--- src/rtl/enc_pkg.sv ---
// enc_pkg: shared state encoding, default geometry and bit-index helpers
// for the theta engine and its line datapath.
package enc_pkg;

  localparam int ENC_LANES_DEF = 64;
  localparam int ENC_COLS_DEF  = 5;
  localparam int ENC_ROWS_DEF  = 5;

  typedef enum logic [1:0] {
    ST_IDLE   = 2'd0,
    ST_PARITY = 2'd1,
    ST_APPLY  = 2'd2,
    ST_DONE   = 2'd3
  } enc_state_e;

  // Bit position of column x, row y inside one line.
  function automatic int bit_idx(input int x, input int y, input int cols);
    return x + cols * y;
  endfunction

  // Column to the left, wrapping column 0 onto the last column.
  function automatic int col_dec(input int x, input int cols);
    return (x == 0) ? cols - 1 : x - 1;
  endfunction

  // Column to the right, wrapping the last column onto column 0.
  function automatic int col_inc(input int x, input int cols);
    return (x == cols - 1) ? 0 : x + 1;
  endfunction

endpackage

--- src/rtl/enc_theta_line.sv ---
// enc_theta_line: combinational transform of one line. Every bit is
// flipped by the parity of the column to its left in the same line and
// the parity of the column to its right in the previous line.
module enc_theta_line
  import enc_pkg::*;
#(
  parameter int COLS = ENC_COLS_DEF,
  parameter int ROWS = ENC_ROWS_DEF,
  localparam int W   = ROWS * COLS
) (
  input  logic [W-1:0]    line_i,
  input  logic [COLS-1:0] par_cur_i,
  input  logic [COLS-1:0] par_prev_i,
  output logic [W-1:0]    line_o
);

  // Index arithmetic is resolved at elaboration, so each output bit is a
  // fixed three-input XOR.
  for (genvar gy = 0; gy < ROWS; gy++) begin : g_row
    for (genvar gx = 0; gx < COLS; gx++) begin : g_col
      localparam int B  = bit_idx(gx, gy, COLS);
      localparam int XM = col_dec(gx, COLS);
      localparam int XP = col_inc(gx, COLS);
      assign line_o[B] = line_i[B] ^ par_cur_i[XM] ^ par_prev_i[XP];
    end
  end

endmodule

--- src/rtl/enc_theta_engine.sv ---
// enc_theta_engine: sweeps an external line memory in two passes. The
// parity pass collects column parities of every line, the apply pass
// rewrites each line in place through enc_theta_line.
// Optional feature macro: ENC_MULTI_ROUND_EN adds num_rounds and runs
// several parity/apply rounds back-to-back.
//
// state     | meaning
// ----------+------------------------------------------------------
// ST_IDLE   | after reset, waiting for start
// ST_PARITY | reading line rd_addr, storing its column parities
// ST_APPLY  | reading line rd_addr, writing the transformed line back
// ST_DONE   | run finished, done held until the next start
module enc_theta_engine
  import enc_pkg::*;
#(
  parameter int LANES = ENC_LANES_DEF,
  parameter int COLS  = ENC_COLS_DEF,
  parameter int ROWS  = ENC_ROWS_DEF,
  localparam int W    = ROWS * COLS,
  localparam int AW   = $clog2(LANES)
) (
  input  logic          clk,
  input  logic          rst,
  input  logic          start,
`ifdef ENC_MULTI_ROUND_EN
  input  logic [7:0]    num_rounds,
`endif
  output logic          busy,
  output logic          done,
  output logic [AW-1:0] rd_addr,
  input  logic [W-1:0]  rd_data,
  output logic          wr_en,
  output logic [AW-1:0] wr_addr,
  output logic [W-1:0]  wr_data
);

  localparam logic [AW-1:0] LAST = AW'(LANES - 1);

  enc_state_e      state_q;
  logic [AW-1:0]   rd_addr_q;
  logic            busy_q;
  logic            done_q;
  logic            wr_en_q;
  logic [COLS-1:0] par_q [LANES];
`ifdef ENC_MULTI_ROUND_EN
  logic [7:0]      rounds_left_q;
`endif

  logic [COLS-1:0] col_par;
  logic [COLS-1:0] par_cur;
  logic [COLS-1:0] par_prev;
  logic [AW-1:0]   z_prev;

  // Column parities of the line currently on rd_data.
  for (genvar gx = 0; gx < COLS; gx++) begin : g_par
    logic [ROWS-1:0] col_bits;
    for (genvar gy = 0; gy < ROWS; gy++) begin : g_bit
      assign col_bits[gy] = rd_data[bit_idx(gx, gy, COLS)];
    end
    assign col_par[gx] = ^col_bits;
  end

  // LANES is a power of two, so the address subtract wraps line 0 onto
  // the last line for free.
  assign z_prev   = rd_addr_q - AW'(1);
  assign par_cur  = par_q[rd_addr_q];
  assign par_prev = par_q[z_prev];

  enc_theta_line #(
    .COLS (COLS),
    .ROWS (ROWS)
  ) u_line (
    .line_i     (rd_data),
    .par_cur_i  (par_cur),
    .par_prev_i (par_prev),
    .line_o     (wr_data)
  );

  // Sequencer: address walk, parity capture and registered status flags.
  always_ff @(posedge clk or negedge rst) begin
    if (!rst) begin
      state_q       <= ST_IDLE;
      rd_addr_q     <= '0;
      busy_q        <= 1'b0;
      done_q        <= 1'b0;
      wr_en_q       <= 1'b0;
      par_q         <= '{default: '0};
`ifdef ENC_MULTI_ROUND_EN
      rounds_left_q <= '0;
`endif
    end else begin
      unique case (state_q)
        ST_IDLE, ST_DONE: begin
          if (start) begin
            state_q   <= ST_PARITY;
            rd_addr_q <= '0;
            busy_q    <= 1'b1;
            done_q    <= 1'b0;
            wr_en_q   <= 1'b0;
`ifdef ENC_MULTI_ROUND_EN
            // Zero rounds behaves like one; the counter holds rounds
            // still owed after the current one.
            rounds_left_q <= (num_rounds == 8'd0) ? 8'd0 : num_rounds - 8'd1;
`endif
          end
        end
        ST_PARITY: begin
          par_q[rd_addr_q] <= col_par;
          if (rd_addr_q == LAST) begin
            state_q   <= ST_APPLY;
            rd_addr_q <= '0;
            wr_en_q   <= 1'b1;
          end else begin
            rd_addr_q <= rd_addr_q + AW'(1);
          end
        end
        ST_APPLY: begin
          if (rd_addr_q == LAST) begin
            rd_addr_q <= '0;
            wr_en_q   <= 1'b0;
`ifdef ENC_MULTI_ROUND_EN
            if (rounds_left_q != 8'd0) begin
              state_q       <= ST_PARITY;
              rounds_left_q <= rounds_left_q - 8'd1;
            end else begin
              state_q <= ST_DONE;
              busy_q  <= 1'b0;
              done_q  <= 1'b1;
            end
`else
            state_q <= ST_DONE;
            busy_q  <= 1'b0;
            done_q  <= 1'b1;
`endif
          end else begin
            rd_addr_q <= rd_addr_q + AW'(1);
          end
        end
        default: begin
          state_q <= ST_IDLE;
          busy_q  <= 1'b0;
          done_q  <= 1'b0;
          wr_en_q <= 1'b0;
        end
      endcase
    end
  end

  assign busy    = busy_q;
  assign done    = done_q;
  assign wr_en   = wr_en_q;
  assign rd_addr = rd_addr_q;
  assign wr_addr = rd_addr_q;

endmodule

--- config.mk ---
export PLATFORM = ihp-sg13g2
export DESIGN_NAME = enc_theta_engine
export DESIGN_NICKNAME = d
export VERILOG_FILES = /design/src/rtl/enc_pkg.sv /design/src/rtl/enc_theta_line.sv /design/src/rtl/enc_theta_engine.sv
export SDC_FILE = /design/constraint.sdc
export NUM_CORES = 1
export LEC_CHECK = 0
export BUFFER_PORTS_ARGS = -buffer_cell sg13g2_buf_1
export CAP_MARGIN = 20
export CORE_ASPECT_RATIO = 1.5
export CORE_MARGIN = 20
export CORE_UTILIZATION = 62
export DETAILED_ROUTE_END_ITERATION = 6
export PLACE_DENSITY = 0.82
export SYNTH_ARGS = -nofsm -noshare
export SYNTH_HDL_FRONTEND = slang
export SYNTH_SLANG_ARGS = --single-unit
--- constraint.sdc ---
create_clock -name clk -period 2.3 [get_ports clk]
set_input_delay 0.23 -clock clk [delete_from_list [all_inputs] [get_ports clk]]
set_output_delay 0.23 -clock clk [all_outputs]
set_load 0.05 [all_outputs]
==> metrics.txt, run 1 <==
f_max 406.7 MHz; antenna violations before repair 0; vias in the first global route 14530; Tmin final about 2.5 ns; worst skew pair latency about 0.28 ns; synthesized area 0.03494 mm²; pwr dens about 370 mW/mm²; DR iter-0 viols ~1400; most frequent CP cell buf_8; Mapped Cells between 1500 and 2000; commonest non-fill, non-tap cell in the layout mux2_1; GRT Total Usage 13.47%; Initial Util 62.88%; root buffer cell buf_16; tap cell count 0; Rel. slew slack 75.92%; Wirelength per Cell 43.41 µm; GRT overflow 0; Num CTS Buffers 51; Max-Cap Viols 0; via count 15000; failing checks negative setup slack; Critical-path top delay cell mux4_1; worst-margin pin slew 0.6037 ns; Port Buffers 67; largest net degree at the start of global routing 9; final hold violations 0; fraction of layout cells with a size suffix above 1 13.15%; final core utilization approximately 73%; Fillers 2055; outcome finished, violations left; Post-Route WL 80880 µm; Syn. warnings 1; post-route cell area around 0.041 mm²; Placer Congestion 0.5833; # rows 76; ys flop type dfrbpq_1; io pins around 70; antenna viol nets, final 0; Yosys reg bits 331; TritonCTS clock tree built; static leakage about 1300 nW; core area approximately 0.056 mm²; maximum vdd drop 7.187 mV; hold bufs inserted after CTS 0; Startpoint Class flip-flop; Critical Setup Path Class reg -> out; Worst Clk Skew roughly 0.0061 ns; crit end category output port; final setup fails 25; Arr. time, crit path roughly 2.2 ns; Placed Cells 1788; Num Clock Sinks 331; Pre-antenna DRT Iters 5; Final period util 106.9%; Area Overhead vs Synth 16.00%; H-tree depth 3; crit-path max cell delay 0.24 ns; internal reg-to-reg setup slack between 0.2 and 0.25 ns; NumNets Final 1886; clock-pin slew on the worst setup and hold paths 0.02 ns; Req. time, crit path 2.07 ns; Net Count, Synth 1583; max-fanout violation count 0; Setup WS pre-CTS -0.2029 ns; Unique masters post-synth 31; Crit Path Max Fanout 8; sequential element share of the synthesized area 46.41%; HPWL after detailed placement ~60000 µm; first-pass GRT wire length 117800 µm; Layout Cells excl Fill 1863; r2r startpoint rd_addr[1]; cell count of the worst reg-to-reg path 10; clock buffer depth 3; vias per cell 8.052; most frequent cells in the layout mux2_1 (403), dfrbpq_1 (330), buf_1 (254); crit path from rd_addr[1]; Die Width 233.8 µm; Setup WS post-layout -0.1586 ns; RSZ-0062 raised after global routing true; Crit Reg-Reg Endpoint par_q[245]; syn_area_per_cell 22.47 µm²; antenna cells 0; die area 0.07734 mm²; placed cell area 0.03703 mm²; fin. max-slew vios 0; DR DRC count 0; cells along the critical path buf_8 -> buf_16 -> buf_16 -> buf_2 -> buf_8 -> mux4_1 -> mux2_1 -> mux2_1 -> mux4_1 -> xor2_1 -> buf_8 -> xor2_1 -> buf_8; die span in y 330.8 µm; Hold Crit Class in -> async
metrics by stage:
stage / setup TNS [ns] / hold slack, ns / total power [mW]
after detailed placement: -3.699 / 0.2978 / 9.454
after global placement: 0 / 0.2868 / 9.413
final: -2.737 / 0.2686 / 14.85
after CTS: -2.987 / 0.2412 / 14.81
after global routing: -5.476 / 0.2602 / 15.09
after floorplan: 0 / 0.2938 / 8.907
power breakdown:
part | switching [mW] | internal (mW)
clock network | 1.75 | 3.66
logic | 0.635 | 0.487
registers | 0.168 | 8.15
metal layers:
metal   vias up  routed length [µm]  track usage (%)  part of all wire (%)
Metal5        -                 301          0.04922                  0.37
Metal4       23                9509            2.725                    12
Metal3     1048               30160            17.64                    37
Metal2     7250               40900            35.89                    51
Metal1     6680                   -                -                     -
kinds of logic (layout without fill, tap and decap cells):
| kind of cell | after synthesis | in the layout | share of synthesized area (%) |
|---|---|---|---|
| compound gates | 151 | 151 | 4.447 |
| xor+xnor | 73 | 73 | 3.033 |
| buf+inv | 178 | 486 | 5.105 |
| flops | 331 | 331 | 46.41 |
| mux | 521 | 521 | 33.45 |
| simple gates | 301 | 301 | 7.556 |
timing repair:
item                                    in CTS  in global routing
gates resized for setup                     87                 49
endpoints found under the setup margin      32                 31
setup buffers                                9                  8
pin swaps                                   23                 32
registers in the layout, indices dropped and copies added (netlist names):
| signal | flops |
|---|---|
| busy | 1 |
| par_q | 320 |
| state_q | 2 |
| rd_addr | 6 |
| wr_en | 1 |
| done | 1 |
how the worst max path moves through the flow:
stage	end	slack, ns
2_1_floorplan	wr_data[13]	0.01
3_3_place_gp	wr_data[0]	0.07
3_5_place_dp	wr_data[21]	-0.20
4_1_cts	wr_data[21]	-0.15
5_1_grt	wr_data[18]	-0.25
6_report	wr_data[21]	-0.16
synthesized netlist by cell type, types with 4 or more instances:
cell      number  area, µm²
mux2_1       409       7421
nand2_1       63      457.2
mux4_1       112       4267
a21o_1         8      101.6
nor2_1        79      573.4
or2_1         10      90.72
nor2b_1       18      163.3
nand2b_1      34      308.4
nand3_1       24      217.7
nor4_2         4      87.09
buf_1         88      638.7
nand4_1        8      87.09
o21ai_1       57      517.1
buf_8         11      259.5
inv_1         17      92.53
and2_1        21      190.5
dfrbpq_1     331      16220
a221oi_1      18      261.3
a21oi_1       36      326.6
nand3b_1      18      228.6
buf_4         29      420.9
buf_2         31      281.2
nor3_1        13      117.9
a22oi_1       32      347.2
xor2_1         8      116.1
xnor2_1       65      943.5
critical path: cells and delay by family (launching register included):
kind	cells	cell delay, ns
muxes	4	0.74
buffers and inverters	7	0.70
xor gates and xnor gates	2	0.32
DFF	1	0.19
layout make-up:
| cell class | instances | area, µm² | share of cell area [%] |
|---|---|---|---|
| Clock buffer | 58 | 2631 | 6.491 |
| Timing Repair Buffer | 411 | 4561 | 11.25 |
| Multi-Input combinational cell | 1046 | 17030 | 42.02 |
| Inverter | 17 | 92.53 | 0.2283 |
| Sequential cell | 331 | 16220 | 40.01 |
Power figures use the tool's default switching activity.
==> run 2, diff against run 1 <==
--- a/config.mk
+++ b/config.mk
@@ -8,7 +8,6 @@
 export BUFFER_PORTS_ARGS = -buffer_cell sg13g2_buf_1
 export CAP_MARGIN = 20
 export CORE_ASPECT_RATIO = 1.5
-export CORE_MARGIN = 20
 export CORE_UTILIZATION = 62
 export DETAILED_ROUTE_END_ITERATION = 6
 export PLACE_DENSITY = 0.82
==> run 2 against run 1 <==
The flow still finishes with violations (negative setup slack); total power increased by 0.28%; critical path depth shrank 2; die area shrank 3.6%; combinational power hardly changed; clock power barely moved; count of clock-buffer cells in the layout unchanged; wire length rose by 0.55%; sequential cell count unchanged; clock skew up 0.0027 ns; first-iteration DRC count down 0.51%; register-to-register slack improved by 0.07 ns; global-route usage up 0.59 points; critical endpoint is now wr_data[24].
==> metrics.txt, run 2 (synthesized netlist as in run 1, its figures left out) <==
Initial Util 62.88%; fraction of layout cells with a size suffix above 1 13.74%; pwr dens 363.9 mW/mm²; failing checks negative setup slack; Rel. slew slack 74.89%; Num CTS Buffers 51; Max-Cap Viols 0; Critical Setup Path Class reg -> out; core area 0.05557 mm²; Layout Cells excl Fill 1878; GRT Total Usage 14.05%; Hold Crit Class in -> reg; final core utilization 73.63%; first-pass GRT wire length 118300 µm; Req. time, crit path 2.07 ns; NumNets Final 1901; setup TNS -1.857 ns; f_max 414.3 MHz; crit end category output port; Tmin final 2.414 ns; Placed Cells 1785; worst skew pair latency 0.28 ns; placed cell area between 0.03 and 0.04 mm²; post-route cell area 0.04092 mm²; die span in y between 300 and 400 µm; max FFs per register 320; Arr. time, crit path between 2 and 2.5 ns; HPWL after detailed placement 60500 µm; antenna violations before repair 0; # rows 76; max-fanout violation count 0; tap cell count 0; most frequent cells in the layout mux2_1 (401), dfrbpq_1 (328), buf_1 (269); clock-pin slew on the worst setup and hold paths 0.02 ns; cell count of the worst reg-to-reg path 9; Post-Route WL between 80000 and 90000 µm; RSZ-0062 raised after global routing true; commonest non-fill, non-tap cell in the layout mux2_1; multi-input logic area between 0.015 and 0.02 mm²; Worst Clk Skew around 0.0087 ns; antenna viol nets, final 0; Fillers about 2000; worst-margin pin slew 0.6297 ns; min-delay src start; antenna cells 0; fin. max-slew vios 0; io pins between 60 and 70; maximum vdd drop between 5 and 6 mV; Port Buffers 67; crit path from rd_addr[0]; static leakage 1295 nW; final setup fails 25; r2r startpoint rd_addr[0]; TritonCTS clock tree built; final hold violations 0; Pre-antenna DRT Iters 5; Crit Path Max Fanout 7; Biggest register par_q; Final period util 104.9%; Startpoint Class flip-flop; root buffer cell buf_16; Placer Congestion 0.5540; clock buffer depth 3; Seq. cell area approximately 0.016 mm²; DR iter-0 viols approximately 1400; Die Width roughly 230 µm; Wirelength per Cell 43.30 µm; Area Overhead vs Synth 17.10%; Setup WS post-layout -0.1137 ns; Num Clock Sinks 331; outcome finished, violations left; die area 0.07454 mm²; vias in the first global route 14510; vias per cell between 8 and 9; largest net degree at the start of global routing 9; via count 15060; DR DRC count 0; Hold Path Cell Cnt 3; GRT overflow 0; H-tree depth 3
## run 2: cell count changes in the layout (fill, tap and decap cells not counted), moves of 4 or more
cell and delta:
a21oi_1 -5, buf_4 -11, buf_2 +4, buf_1 +15
a21oi_2 +5, buf_16 +9
## run 2: stage by stage
stage,hold WS (ns),worst slack [ns],power (mW)
after floorplan,0.2938,0.01015,8.907
after global placement,0.2855,-0.0001492,9.417
after detailed placement,0.2949,-0.03642,9.459
after CTS,0.2141,-0.1652,14.84
after global routing,0.2575,-0.2434,15.18
final,0.2860,-0.1137,14.89
## run 2: final cells by class
class | count | area share (%)
Sequential cell | 331 | 39.64
Inverter | 17 | 0.2306
Clock buffer | 58 | 6.430
Multi-Input combinational cell | 1046 | 41.70
Timing Repair Buffer | 426 | 11.99
## run 2: repair_timing
action,CTS,global route
hold buffers,0,0
gates resized for setup,114,29
setup endpoints to repair,25,25
endpoints found under the hold margin,0,0
pin swaps,38,41
setup buffers,15,21
## run 2: worst paths after layout
kind | end | slack, ns
max | wr_data[24] | -0.11
min | busy | 0.29
max reg2reg | par_q[1] | 0.30
min reg2reg | busy | 0.30
max in group asynchronous | par_q[118] | 1.18
min in group asynchronous | par_q[242] | 0.44
## run 2: routing by layer
metal | global-route usage, % | wire length, µm | vias up
Metal1 | - | - | 6714
Metal3 | 18.08 | 29460 | 1029
Metal2 | 37.47 | 41690 | 7270
Metal5 | 0 | 442 | -
Metal4 | 2.653 | 9730 | 48
## run 2: where the power goes
| part | switching [mW] | internal (mW) | total (mW) |
|---|---|---|---|
| clock | 1.77 | 3.66 | 5.43 |
| combinational | 0.639 | 0.493 | 1.13 |
| sequential | 0.177 | 8.15 | 8.33 |
## run 2: worst max-delay path, stage by stage, from the launching register on
cell      delay (ns)
dfrbpq_2        0.21
buf_8           0.10
buf_2           0.17
buf_4           0.17
mux4_1          0.23
a22oi_1         0.09
o21ai_1         0.15
nor4_2          0.20
buf_2           0.16
xnor2_1         0.11
xnor2_1         0.16
buf_8           0.13
==> run 3, diff against run 2 <==
--- a/config.mk
+++ b/config.mk
@@ -11,6 +11,7 @@
 export CORE_UTILIZATION = 62
 export DETAILED_ROUTE_END_ITERATION = 6
 export PLACE_DENSITY = 0.82
+export RECOVER_POWER = 50
 export SYNTH_ARGS = -nofsm -noshare
 export SYNTH_HDL_FRONTEND = slang
 export SYNTH_SLANG_ARGS = --single-unit
==> run 3 against run 2 <==
The run still ends with negative setup slack unresolved; combinational power about the same; critical path depth up 2; utilization about the same; fmax rose by 0.22%; total power barely moved; sequential power hardly changed; clock skew grew 0.00088 ns; die area did not move; global-route usage unchanged; wire length is 0.12% higher; final cell count did not move; via count fell by 0.64%; critical endpoint is now wr_data[11].
==> metrics.txt, run 3 (synthesized netlist as in run 1, its figures left out) <==
f_max 415.2 MHz; crit end category output port; TritonCTS clock tree built; die span in y 325.8 µm; hold endpoint busy; Startpoint Class flip-flop; Placer Congestion about 0.55; Area Overhead vs Synth 17.04%; GRT overflow 0; vias in the first global route 14510; tap cell count 0; multi-input logic area 0.01706 mm²; cell count of the worst reg-to-reg path 9; max FFs per register 320; Crit Reg-Reg Endpoint par_q[1]; crit-path max cell delay approximately 0.24 ns; Hold Path Cell Cnt 3; most frequent CP cell buf_8; Arr. time, crit path 2.18 ns; hold bufs inserted after CTS 0; io pins 68; Req. time, crit path 2.07 ns; core area roughly 0.056 mm²; r2r startpoint rd_addr[0]; Post-Route WL about 81000 µm; max-fanout violation count 0; static leakage between 1000 and 1500 nW; commonest non-fill, non-tap cell in the layout mux2_1; Port Buffers between 60 and 70; NumNets Final between 1500 and 2000; DR iter-0 viols 1340; first-pass GRT wire length roughly 120000 µm; largest net degree at the start of global routing 9; RSZ-0062 raised after global routing true; Hold Crit Class in -> reg; final core utilization 73.59%; Biggest register par_q; Setup WS pre-CTS -0.03642 ns; min-delay src start; clock-pin slew on the worst setup and hold paths 0.02 ns; Setup WS post-layout -0.1085 ns; clock buffer depth 3; most frequent cells in the layout mux2_1 (401), dfrbpq_1 (328), buf_1 (273); worst-margin pin slew 0.6621 ns; fin. max-slew vios 0; pwr dens 364.0 mW/mm²; Die Width 228.8 µm; Seq. cell area 0.01622 mm²; Layout Cells excl Fill 1878; DR DRC count 0; Tmin final 2.409 ns; Rel. slew slack between 70% and 80%; Placed Cells 1785; Worst Clk Skew about 0.0096 ns; grt Metal3 use a little under a fifth; Max-Cap Viols 0; worst skew pair latency 0.28 ns; GRT Total Usage 14.05%; grt Metal4 use 2.653%; Crit Path Max Fanout 8; final hold violations 0; # rows 76; Final period util 104.7%; vias per cell 7.969; failing checks negative setup slack; maximum vdd drop about 5.6 mV; Pre-antenna DRT Iters 5; H-tree depth 3; Min Hold Slack 0.2805 ns; Num CTS Buffers 51; Metal2 GRT Util a little under two fifths; setup TNS -1.892 ns; antenna violations before repair 0; root buffer cell buf_16; Initial Util 62.88%; final setup fails 25; GR peak layer Metal2; internal reg-to-reg setup slack around 0.30 ns; Critical-path top delay cell mux4_1; Wirelength per Cell 43.35 µm; via count between 10000 and 15000; Num Clock Sinks about 330; fraction of layout cells with a size suffix above 1 around 14%; cells along the critical path buf_8 -> buf_16 -> buf_8 -> buf_8 -> or2_1 -> mux4_1 -> and3_1 -> a21o_1 -> mux4_1 -> xor2_1 -> buf_2 -> xor2_1 -> buf_8; HPWL after detailed placement 60500 µm; outcome finished, violations left; Fillers 2029; Critical Setup Path Class reg -> out; antenna viol nets, final 0; antenna cells 0; die area 0.07454 mm²
## run 3: cell type report
type,instances,share of cell area (%)
Inverter,17,0.2307
Timing Repair Buffer,426,11.95
Multi-Input combinational cell,1046,41.73
Clock buffer,58,6.433
Sequential cell,331,39.66
## run 3: layer usage
layer	vias up	routed length (µm)
Metal5	-	275
Metal4	37	9623
Metal3	1007	29540
Metal2	7217	41980
Metal1	6704	-
## run 3: worst max-delay path, delay by kind of cell, from the launching register on
kind | cells | cell delay [ns]
flops | 1 | 0.22
mux | 2 | 0.44
buf+inv | 6 | 0.61
xor+xnor | 2 | 0.30
simple gates | 2 | 0.22
compound gates | 1 | 0.12
## run 3: repair_timing
item | in CTS | in global routing
endpoints found under the hold margin | 0 | 0
pin swaps | 38 | 41
setup endpoints to repair | 25 | 25
gates resized for setup | 114 | 29
setup buffers | 15 | 21
## run 3: worst max path at each step
stage / startpoint / end / cells after the start
2_1_floorplan: rd_addr[0] / wr_data[13] / 9
3_3_place_gp: rd_addr[1] / wr_data[4] / 12
3_5_place_dp: rd_addr[1] / wr_data[24] / 12
4_1_cts: rd_addr[1] / wr_data[24] / 12
5_1_grt: rd_addr[1] / wr_data[11] / 12
6_report: rd_addr[1] / wr_data[11] / 13
## run 3: power breakdown
part | internal [mW] | switching, mW
sequential | 8.15 | 0.177
clock | 3.66 | 1.76
combinational | 0.491 | 0.641
total | 12.3 | 2.58
## run 3: per-stage QoR
step                      power (mW)  area, µm²
final                          14.88      40900
after detailed placement       9.459      37050
after global placement         9.417      37050
after global routing           15.18      40900
after floorplan                8.907      34940
after CTS                      14.84      40600
